===== src/rtl/cpu_pkg.sv =====
// Shared CPU definitions: register-file widths and write-port grant encoding.
// Consumers: wb_sched and wb_scoreboard (the latter built with WB_SCHED_SCOREBOARD_EN).
package cpu_pkg;

    localparam int unsigned REG_ADDR_W = 5;
    localparam int unsigned REG_DATA_W = 32;

    localparam logic GNT_ALU = 1'b0;
    localparam logic GNT_LD  = 1'b1;

endpackage


===== src/rtl/wb_sched_if.sv =====
// Write-back scheduler bus: ALU/load write requests, register-file write port, issue/stall.
// The issue/stall signals are only meaningful when WB_SCHED_SCOREBOARD_EN is defined.
interface wb_sched_if;
    import cpu_pkg::*;

    logic                    alu_req;
    logic [0:REG_ADDR_W-1]   alu_addr;
    logic [0:REG_DATA_W-1]   alu_data;
    logic                    alu_ack;
    logic                    ld_req;
    logic [0:REG_ADDR_W-1]   ld_addr;
    logic [0:REG_DATA_W-1]   ld_data;
    logic                    ld_ack;
    logic                    wr;
    logic [0:REG_ADDR_W-1]   c_addr;
    logic [0:REG_DATA_W-1]   c_data;
    logic                    issue_valid;
    logic [0:REG_ADDR_W-1]   issue_src_a;
    logic [0:REG_ADDR_W-1]   issue_src_b;
    logic [0:REG_ADDR_W-1]   issue_dst;
    logic                    stall;

    modport slave (
        input  alu_req, alu_addr, alu_data, ld_req, ld_addr, ld_data,
        input  issue_valid, issue_src_a, issue_src_b, issue_dst,
        output alu_ack, ld_ack, wr, c_addr, c_data, stall
    );

    modport master (
        output alu_req, alu_addr, alu_data, ld_req, ld_addr, ld_data,
        output issue_valid, issue_src_a, issue_src_b, issue_dst,
        input  alu_ack, ld_ack, wr, c_addr, c_data, stall
    );

endinterface


===== src/rtl/wb_scoreboard.sv =====
// Pending-write scoreboard: tracks registers with writes in flight and stalls issue on hazards.
// Instantiated by wb_sched only when WB_SCHED_SCOREBOARD_EN is defined.
module wb_scoreboard
    import cpu_pkg::*;
(
    input  logic                  clock,
    input  logic                  reset,
    input  logic                  issue_valid,
    input  logic [0:REG_ADDR_W-1] issue_src_a,
    input  logic [0:REG_ADDR_W-1] issue_src_b,
    input  logic [0:REG_ADDR_W-1] issue_dst,
    input  logic                  wr,
    input  logic [0:REG_ADDR_W-1] c_addr,
    output logic                  stall
);

    logic [31:0] pending;
    logic [31:0] pending_next;

    assign stall = !reset && issue_valid &&
                   (pending[issue_src_a] || pending[issue_src_b] || pending[issue_dst]);

    // Clear first so a same-cycle set on the same bit wins.
    always_comb begin
        pending_next = pending;
        if (wr) begin
            pending_next[c_addr] = 1'b0;
        end
        if (issue_valid && !stall && (issue_dst != '0)) begin
            pending_next[issue_dst] = 1'b1;
        end
        pending_next[0] = 1'b0;
    end

    always_ff @(posedge clock) begin
        if (reset) begin
            pending <= '0;
        end else begin
            pending <= pending_next;
        end
    end

endmodule


===== src/rtl/wb_sched.sv =====
// Round-robin arbiter for the register file's single write port (ALU vs load return).
// Define WB_SCHED_SCOREBOARD_EN to add the pending-write scoreboard and issue stall.
module wb_sched
    import cpu_pkg::*;
(
    input  logic       clock,
    input  logic       reset,
    wb_sched_if.slave  bus
);

    logic                  last;
    logic                  alu_gnt;
    logic                  ld_gnt;
    logic                  wr_q;
    logic [0:REG_ADDR_W-1] c_addr_q;
    logic [0:REG_DATA_W-1] c_data_q;

    // Acks are suppressed during reset so no requester believes a dropped write landed.
    always_comb begin
        alu_gnt = 1'b0;
        ld_gnt  = 1'b0;
        if (!reset) begin
            if (bus.alu_req && bus.ld_req) begin
                ld_gnt  = (last == GNT_ALU);
                alu_gnt = (last == GNT_LD);
            end else begin
                alu_gnt = bus.alu_req;
                ld_gnt  = bus.ld_req;
            end
        end
    end

    always_ff @(posedge clock) begin
        if (reset) begin
            wr_q     <= 1'b0;
            c_addr_q <= '0;
            c_data_q <= '0;
            last     <= GNT_ALU;
        end else begin
            wr_q <= 1'b0;
            if (alu_gnt) begin
                last <= GNT_ALU;
                if (bus.alu_addr != '0) begin
                    wr_q     <= 1'b1;
                    c_addr_q <= bus.alu_addr;
                    c_data_q <= bus.alu_data;
                end
            end else if (ld_gnt) begin
                last <= GNT_LD;
                if (bus.ld_addr != '0) begin
                    wr_q     <= 1'b1;
                    c_addr_q <= bus.ld_addr;
                    c_data_q <= bus.ld_data;
                end
            end
        end
    end

    assign bus.alu_ack = alu_gnt;
    assign bus.ld_ack  = ld_gnt;
    assign bus.wr      = wr_q;
    assign bus.c_addr  = c_addr_q;
    assign bus.c_data  = c_data_q;

`ifdef WB_SCHED_SCOREBOARD_EN
    logic sb_stall;

    wb_scoreboard u_scoreboard (
        .clock       (clock),
        .reset       (reset),
        .issue_valid (bus.issue_valid),
        .issue_src_a (bus.issue_src_a),
        .issue_src_b (bus.issue_src_b),
        .issue_dst   (bus.issue_dst),
        .wr          (wr_q),
        .c_addr      (c_addr_q),
        .stall       (sb_stall)
    );

    assign bus.stall = sb_stall;
`else
    logic unused_issue;

    assign unused_issue = ^{bus.issue_valid, bus.issue_src_a, bus.issue_src_b, bus.issue_dst};
    assign bus.stall    = 1'b0;
`endif

endmodule

===== src/flat_wrapper.sv =====
// flat-port wrapper written by rule: the top's interface ports become plain ports
module wb_sched_flat import cpu_pkg::*;
  (clock, reset, bus_alu_req, bus_alu_addr, bus_alu_data, bus_ld_req, bus_ld_addr, bus_ld_data, bus_issue_valid, bus_issue_src_a, bus_issue_src_b, bus_issue_dst, bus_alu_ack, bus_ld_ack, bus_wr, bus_c_addr, bus_c_data, bus_stall);
  wb_sched_if bus_i ();
  input  logic clock;
  input  logic reset;
  input wire logic [$bits(bus_i.alu_req)-1:0] bus_alu_req;
  input wire logic [$bits(bus_i.alu_addr)-1:0] bus_alu_addr;
  input wire logic [$bits(bus_i.alu_data)-1:0] bus_alu_data;
  input wire logic [$bits(bus_i.ld_req)-1:0] bus_ld_req;
  input wire logic [$bits(bus_i.ld_addr)-1:0] bus_ld_addr;
  input wire logic [$bits(bus_i.ld_data)-1:0] bus_ld_data;
  input wire logic [$bits(bus_i.issue_valid)-1:0] bus_issue_valid;
  input wire logic [$bits(bus_i.issue_src_a)-1:0] bus_issue_src_a;
  input wire logic [$bits(bus_i.issue_src_b)-1:0] bus_issue_src_b;
  input wire logic [$bits(bus_i.issue_dst)-1:0] bus_issue_dst;
  output wire logic [$bits(bus_i.alu_ack)-1:0] bus_alu_ack;
  output wire logic [$bits(bus_i.ld_ack)-1:0] bus_ld_ack;
  output wire logic [$bits(bus_i.wr)-1:0] bus_wr;
  output wire logic [$bits(bus_i.c_addr)-1:0] bus_c_addr;
  output wire logic [$bits(bus_i.c_data)-1:0] bus_c_data;
  output wire logic [$bits(bus_i.stall)-1:0] bus_stall;
  assign bus_i.alu_req = bus_alu_req;
  assign bus_i.alu_addr = bus_alu_addr;
  assign bus_i.alu_data = bus_alu_data;
  assign bus_i.ld_req = bus_ld_req;
  assign bus_i.ld_addr = bus_ld_addr;
  assign bus_i.ld_data = bus_ld_data;
  assign bus_i.issue_valid = bus_issue_valid;
  assign bus_i.issue_src_a = bus_issue_src_a;
  assign bus_i.issue_src_b = bus_issue_src_b;
  assign bus_i.issue_dst = bus_issue_dst;
  assign bus_alu_ack = bus_i.alu_ack;
  assign bus_ld_ack = bus_i.ld_ack;
  assign bus_wr = bus_i.wr;
  assign bus_c_addr = bus_i.c_addr;
  assign bus_c_data = bus_i.c_data;
  assign bus_stall = bus_i.stall;
  wb_sched u_core (.clock(clock), .reset(reset), .bus(bus_i));
endmodule

===== config.mk =====
export PLATFORM = asap7
export DESIGN_NAME = wb_sched_flat
export DESIGN_NICKNAME = d
export VERILOG_FILES = /design/src/rtl/cpu_pkg.sv /design/src/rtl/wb_sched_if.sv /design/src/rtl/wb_scoreboard.sv /design/src/rtl/wb_sched.sv /design/src/flat_wrapper.sv
export SDC_FILE = /design/constraint.sdc
export NUM_CORES = 1
export LEC_CHECK = 0
export ABC_CLOCK_PERIOD_IN_PS = 460
export BUFFER_PORTS_ARGS = -buffer_cell BUFx2_ASAP7_75t_R
export CORE_ASPECT_RATIO = 0.5
export CORE_MARGIN = 0.5
export CORE_UTILIZATION = 40
export CORNER = WC
export CTS_CLUSTER_SIZE = 12
export DETAILED_ROUTE_END_ITERATION = 6
export MAX_ROUTING_LAYER = M5
export PLACE_DENSITY_LB_ADDON = 0.12
export SKIP_CTS_REPAIR_TIMING = 1
export SLEW_MARGIN = 10
export SYNTH_ARGS = -nofsm -noshare
export SYNTH_HDL_FRONTEND = slang
export SYNTH_SLANG_ARGS = --single-unit

===== constraint.sdc =====
# times in ps, capacitances in fF
create_clock -name clock -period 460 [get_ports clock]
set_clock_uncertainty 5 [all_clocks]
set_input_delay 46 -clock clock [delete_from_list [all_inputs] [get_ports clock]]
set_output_delay 46 -clock clock [all_outputs]
set_load 0.5 [all_outputs]

==> results of run 1 <==
## cell families (layout without fill, tap and decap cells)
group / after synthesis / count (layout) / synth area share
and+or+nand+nor: 80 / 80 / 0.166
buffers and inverters: 77 / 185 / 0.127
DFF: 39 / 39 / 0.266
AOI/OAI and AO/OA: 115 / 115 / 0.440
other: 1 / 1 / 0.00102
## critical path, cell delays in order, from the launching register on
cell and delay (ps):
DFFHQNx1 98, OA211x2 72, BUFx3 77, BUFx2 51
## state kept, by name (all words and copies together) (netlist names)
name / flops
u_core.bus.c_addr: 5
u_core.bus.wr: 1
u_core.bus.c_data: 32
u_core.last: 1
## metrics by stage
step	instances	util	hold WS (ps)
6_report	472	0.505	16.1
5_1_grt	472	0.505	14.6
4_1_cts	471	0.504	-3.48
3_5_place_dp	463	0.496	88.9
3_3_place_gp	463	0.496	87.7
2_1_floorplan	312	-	58.2
## synthesized netlist by cell type
master,n
INVx1,40
AO21x1,37
DFFHQNx1,39
BUFx3,8
BUFx12f,3
AOI211x1,37
AO21x2,1
AND3x1,38
OR5x1,2
BUFx2,21
INVx2,1
OA211x2,1
NAND2x1,2
AND4x2,1
AO31x2,37
OA21x2,2
TIELOx1,1
BUFx6f,4
OR2x2,37
## final cells by class
type	instances	area, sq um	area share
flip-flops and latches	39	11.4	0.221
well taps	52	1.52	0.0294
clock buffers	7	0.831	0.0161
multi-input cells	195	25.9	0.502
repair buffers	136	10.0	0.194
inverters	41	1.82	0.0354
clock inverters	1	0.0729	0.00142
tie cells	1	0.0437	0.000849
## power breakdown
part / internal [W] / total, W / switching (W)
clock: 0.0000263 / 0.0000535 / 0.0000272
sequential: 0.0000876 / 0.0000908 / 0.00000313
combinational: 0.0000320 / 0.0000617 / 0.0000293
## worst max path at each step
stage                            end         from  slack (ps)
5_1_grt                   bus_ld_ack  u_core.last           7
2_1_floorplan  u_core.bus.c_data[15]  u_core.last         100
4_1_cts                   bus_ld_ack  u_core.last          20
6_report                  bus_ld_ack  u_core.last          22
3_5_place_dp   u_core.bus.c_data[29]  u_core.last          35
3_3_place_gp   u_core.bus.c_data[28]  u_core.last          44
## routing by layer
layer  track usage  up-vias
M1               -     1306
M2           0.196     1737
M3           0.172      185
M4          0.0294       73
M5          0.0367        0
M6               -        0
M7               -        -
==> metrics.json, run 1 <==
{
  "outcome": {"value": "complete, no violations"},
  "r2r_setup_slack": {"value": 35, "unit": "ps"},
  "finalWirelength": {"value": 927, "unit": "microns"},
  "critical_path.reg2reg.startpoint": {"value": "u_core.last"},
  "drt_pre_antenna_iters": {"value": 3},
  "unrepaired_setup_endpoints_after_global_routing": {"value": "no"},
  "final.setup.worst_slack": {"value": 22.0, "unit": "ps"},
  "chipHeight": {"value": 8.30, "unit": "microns"},
  "cts.reportedPaths.clkPinSlew": {"value": 38, "unit": "ps"},
  "routabilityCongestion": {"value": 0.585},
  "start_kind": {"value": "register"},
  "io_pins": {"value": 135},
  "clk_latency": {"value": 80, "unit": "ps"},
  "htreeDepth": {"value": 2},
  "placement.io_buffers": {"value": 117},
  "top_layer": {"value": "M5"},
  "pre_cts_slack": {"value": 34.8, "unit": "ps"},
  "p_per_area": {"value": 4000, "unit": "nW/um^2"},
  "syn-num-nets": {"value": 406},
  "timing.reg2reg.worst_path_depth": {"value": 5},
  "worst-path-max-fanout": {"value": 22},
  "stdcell_area": {"value": 51.5, "unit": "sq um"},
  "antenna_cells": {"value": 0},
  "hold_path_end": {"value": "u_core.bus.c_data[15]"},
  "post-route-min-period": {"value": 438, "unit": "ps"},
  "syn_avg_cell_area": {"value": 0.137, "unit": "sq um"},
  "n_fill_cell": {"value": 562},
  "horizontal_die_dimension": {"value": 15.6, "unit": "microns"},
  "dr.first_iter.drc_count": {"value": 50},
  "cts_root_buffer_type": {"value": "BUFx4"},
  "highest_clock_rate": {"value": 2280, "unit": "MHz"},
  "drcViolationCount": {"value": 0},
  "design_power_total": {"value": 0.000206, "unit": "W"},
  "vias": {"value": 3301},
  "synth.area.top_cells": {"value": "DFFHQNx1 27%, AO31x2 20%, AOI211x1 15%"},
  "post-route-period-util": {"value": 0.952},
  "initial_core_util": {"value": 0.419},
  "tritoncts": {"value": "built"},
  "drt-vias-per-instance": {"value": 6.99},
  "avgRoutedWirePerCell": {"value": 1.96, "unit": "microns"},
  "globalRoute.totalOverflow": {"value": 0},
  "dr_wl_m3": {"value": 420, "unit": "microns"},
  "mostFrequentLayoutCells": {"value": "130 x BUFx2, 40 x INVx1, 39 x DFFHQNx1, 38 x AND3x1"},
  "synth_cell_type_count": {"value": 19},
  "critPathCaptureType": {"value": "output pin"},
  "relSlewSlack": {"value": 0.363},
  "report.final.slew_viol_count": {"value": 0},
  "m4RoutedLength": {"value": 67, "unit": "microns"},
  "p_leak": {"value": 592, "unit": "nW"},
  "synth_cells": {"value": 312},
  "data_arrival_time_at_the_worst_slack_endpoint": {"value": 387, "unit": "ps"},
  "grtUsageTotal": {"value": 0.115},
  "floorplan.core_area": {"value": 102, "unit": "sq um"},
  "dp_area": {"value": 50.5, "unit": "sq um"},
  "hold_depth": {"value": 3},
  "detail_route.wirelength.m2": {"value": 377, "unit": "microns"},
  "post-dp-hpwl": {"value": 700, "unit": "microns"},
  "layout_commonest_cell": {"value": "BUFx2"},
  "required_time_worst_endpoint": {"value": 409, "unit": "ps"},
  "r2r_end": {"value": "u_core.bus.c_data[29]"},
  "maximum_number_of_pins_on_one_net_before_global_route_repair": {"value": 38},
  "die_area": {"value": 130, "unit": "sq um"},
  "min-delay-start": {"value": "bus_ld_data[16]"},
  "placement_rows": {"value": 26},
  "setup_tns": {"value": 0, "unit": "ps"},
  "num-nets-final": {"value": 513},
  "numCtsBuffers": {"value": 5},
  "syn_to_final_growth": {"value": 20.7, "unit": "%"},
  "cap_violations": {"value": 0},
  "layout-drive-gt1-share": {"value": 0.533},
  "classification_of_the_worst_setup_path": {"value": "register to output pin"},
  "maximum_root_to_sink_buffer_count": {"value": 2},
  "yosys_warnings": {"value": 1},
  "irDropWorstVdd": {"value": 1.19, "unit": "mV"},
  "worst_pin_slew": {"value": 204, "unit": "ps"},
  "post_route_antenna_net_violation_count": {"value": 0},
  "synth.cell_area": {"value": 42.7, "unit": "sq um"},
  "synth_top_area_frac": {"value": 0.266},
  "final_hold_viol_count": {"value": 0},
  "worst_hold_path_type": {"value": "input pin to register"},
  "number_of_synthesized_register_bits": {"value": 39},
  "synth_area_leader_cell": {"value": "DFFHQNx1"},
  "yosysSeqAreaShare": {"value": 0.266},
  "number_of_setup_violations_in_the_final_report": {"value": 0},
  "grt_pass1_vias": {"value": 3440},
  "grt_first_pass_wirelength": {"value": 1490, "unit": "microns"},
  "numClockSinks": {"value": 39}
}
Power figures use the tool's default switching activity.
==> run 2: changes to the inputs <==
PLACE_DENSITY = 0.68   (was default)
PLACE_DENSITY_LB_ADDON = default   (was 0.12)
==> run 2 against run 1 <==
  * Critical path depth stayed put
  * Register-to-register slack better by 39 ps
  * Combinational power hardly changed
  * Power is 0.85% lower
  * Largest power group unchanged
==> metrics.json, run 2 (synthesis gave the netlist of run 1 again) <==
{
  "m4RoutedLength": {"value": 42, "unit": "microns", "change": "-37%"},
  "design_power_total": {"value": 0.000204, "unit": "W", "change": "-0.85%"},
  "placement_rows": {"value": 26, "change": "unchanged"},
  "vias": {"value": 3157, "change": "-4.4%"},
  "post-route-min-period": {"value": 420, "unit": "ps", "change": "-18.0 ps"},
  "numClockSinks": {"value": 39, "change": "unchanged"},
  "internal_power": {"value": 0.000146, "unit": "W", "change": "about the same"},
  "syn_to_final_growth": {"value": 20.7, "unit": "%", "change": "unchanged"},
  "power_switching_share": {"value": 0.284, "change": "-0.00580"},
  "layout_commonest_cell": {"value": "BUFx2"},
  "htreeDepth": {"value": 2, "change": "unchanged"},
  "numCtsBuffers": {"value": 5, "change": "unchanged"},
  "irDropWorstVdd": {"value": 1.03, "unit": "mV", "change": "-13%"},
  "grt_pass1_vias": {"value": 3315, "change": "-3.6%"},
  "dp.cells": {"value": 461, "change": "-0.43%"},
  "post-route-period-util": {"value": 0.913, "change": "-0.0391"},
  "fraction_of_m4_tracks_used_by_global_routing": {"value": 0.0231, "change": "-0.00637"},
  "largest_reg_flops": {"value": 32, "change": "unchanged"},
  "start_kind": {"value": "register"},
  "avgRoutedWirePerCell": {"value": 1.81, "unit": "microns", "change": "-7.8%"},
  "detail_route.wirelength.m2": {"value": 342, "unit": "microns", "change": "-9.3%"},
  "horizontal_die_dimension": {"value": 15.6, "unit": "microns", "change": "unchanged"},
  "number_of_setup_violations_in_the_final_report": {"value": 0, "change": "unchanged"},
  "tritoncts": {"value": "built"},
  "data_arrival_time_at_the_worst_slack_endpoint": {"value": 369, "unit": "ps", "change": "-18 ps"},
  "outcome": {"value": "complete, no violations"},
  "clockPowerShare": {"value": 0.253, "change": "-0.007"},
  "groute.layer.m2.usage": {"value": 0.174, "change": "-0.0221"},
  "routabilityCongestion": {"value": 0.590, "change": "+0.89%"},
  "floorplan.core_area": {"value": 102, "unit": "sq um", "change": "unchanged"},
  "finalWirelength": {"value": 851, "unit": "microns", "change": "-8.2%"},
  "seq_power_share": {"value": 0.445, "change": "+0.004"},
  "p_leak": {"value": 594, "unit": "nW", "change": "+0.31%"},
  "post_route_antenna_net_violation_count": {"value": 0, "change": "unchanged"},
  "top_usage_layer": {"value": "M2"},
  "dr_wl_m3": {"value": 390, "unit": "microns", "change": "-7.1%"},
  "initial_core_util": {"value": 0.419, "change": "unchanged"},
  "placement.io_buffers": {"value": 117, "change": "unchanged"},
  "highest_clock_rate": {"value": 2380, "unit": "MHz", "change": "+4.3%"},
  "layout-drive-gt1-share": {"value": 0.531, "change": "-0.00223"},
  "relSlewSlack": {"value": 0.241, "change": "-0.122"},
  "layoutNonFillerInstCount": {"value": 470, "change": "-0.42%"},
  "required_time_worst_endpoint": {"value": 409, "unit": "ps", "change": "about the same"},
  "maximum_number_of_pins_on_one_net_before_global_route_repair": {"value": 40, "change": "+5.3%"},
  "dr.first_iter.drc_count": {"value": 40, "change": "-20%"},
  "grt_first_pass_wirelength": {"value": 1380, "unit": "microns", "change": "-7.2%"},
  "die_area": {"value": 130, "unit": "sq um", "change": "unchanged"},
  "critPathCaptureType": {"value": "output pin"},
  "num-nets-final": {"value": 511, "change": "-0.39%"},
  "mostFrequentLayoutCells": {"value": "129 x BUFx2, 40 x INVx1, 39 x DFFHQNx1, 38 x AND3x1"},
  "io_pins": {"value": 135, "change": "unchanged"},
  "cts.reportedPaths.clkPinSlew": {"value": 36, "unit": "ps", "change": "-2 ps"},
  "report.final.slew_viol_count": {"value": 0, "change": "unchanged"},
  "antenna_cells": {"value": 0, "change": "unchanged"},
  "combinationalPowerShare": {"value": 0.302, "change": "+0.002"},
  "setup_tns": {"value": 0, "unit": "ps", "change": "unchanged"},
  "maximum_root_to_sink_buffer_count": {"value": 2, "change": "unchanged"},
  "drcViolationCount": {"value": 0, "change": "unchanged"},
  "clk_latency": {"value": 79, "unit": "ps", "change": "about the same"},
  "worst-path-max-fanout": {"value": 28, "change": "+27%"},
  "r2r_setup_slack": {"value": 74, "unit": "ps", "change": "+39 ps"},
  "final_hold_viol_count": {"value": 0, "change": "unchanged"},
  "post-dp-hpwl": {"value": 619, "unit": "microns", "change": "-12%"},
  "unrepaired_setup_endpoints_after_global_routing": {"value": "no"},
  "switchingPower": {"value": 0.0000579, "unit": "W", "change": "-2.8%"},
  "classification_of_the_worst_setup_path": {"value": "register to output pin"},
  "drt_pre_antenna_iters": {"value": 4, "change": "+1"},
  "p_per_area": {"value": 3970, "unit": "nW/um^2", "change": "-0.85%"},
  "cts_root_buffer_type": {"value": "BUFx4"},
  "grtUsageTotal": {"value": 0.106, "change": "-0.00931"},
  "chipHeight": {"value": 8.30, "unit": "microns", "change": "unchanged"},
  "drt-vias-per-instance": {"value": 6.72, "change": "-4.0%"},
  "worst_pin_slew": {"value": 243, "unit": "ps", "change": "+39.2 ps"},
  "globalRoute.totalOverflow": {"value": 0, "change": "unchanged"},
  "gr-usage-m3": {"value": 0.158, "change": "-0.0136"},
  "worst_hold_path_type": {"value": "input pin to register"},
  "cap_violations": {"value": 0, "change": "unchanged"}
}
run 2: cell count changes in the layout (fill, tap and decap cells not counted), sizes merged:
cell,before,now
BUF,143,142
INV,42,41
run 2: final timing paths:
check / endpoint / startpoint / cells past startpoint
worst max-delay path: bus_ld_ack / u_core.last / 3
worst min-delay path: u_core.bus.c_data[4] / bus_ld_data[27] / 3
worst max register to register: u_core.bus.c_data[24] / u_core.last / 5
worst min register to register: u_core.bus.c_data[30] / u_core.bus.c_data[30] / 3
run 2: area by class of cell:
type                    count  area (sq um)
clock buffers               8         0.860
fillers                   561          50.5
inverters                  41          1.82
multi-input cells         195          25.9
flip-flops and latches     39          11.4
well taps                  52          1.52
tie cells                   1        0.0437
repair buffers            134          10.0
run 2: per-stage QoR:
stage / utilization / instance area [sq um] / worst slack [ps] / hold slack, ps
3_5_place_dp: 0.496 / 50.6 / 75.1 / 88.2
5_1_grt: 0.505 / 51.5 / 26.0 / 13.9
2_1_floorplan: - / 42.7 / 99.8 / 58.2
6_report: 0.505 / 51.5 / 39.9 / 17.9
4_1_cts: 0.504 / 51.4 / 2.21 / -1.73
3_3_place_gp: 0.496 / 50.6 / 75.0 / 88.3
run 2: per-layer routing:
| metal | share of wire | vias up |
|---|---|---|
| M4 | 0.049 | 95 |
| M3 | 0.46 | 163 |
| M2 | 0.40 | 1597 |
| M6 | 0 | 0 |
| M5 | 0.090 | 0 |
| M1 | - | 1302 |
| M7 | 0 | - |
run 2: worst max-delay path, stage by stage, from the launching register on:
cell	delay [ps]
DFFHQNx1	98
OA211x2	55
BUFx3	80
BUFx2	54
run 2: power groups by stage:
stage / Clock (W) / Combinational [W] / Sequential, W
after floorplan: 0 / 0.0000463 / 0.0000934
after global placement: 0 / 0.0000616 / 0.0000939
after detailed placement: 0 / 0.0000618 / 0.0000940
after CTS: 0.0000524 / 0.0000619 / 0.0000909
after global routing: 0.0000547 / 0.0000647 / 0.0000912
final: 0.0000518 / 0.0000617 / 0.0000908
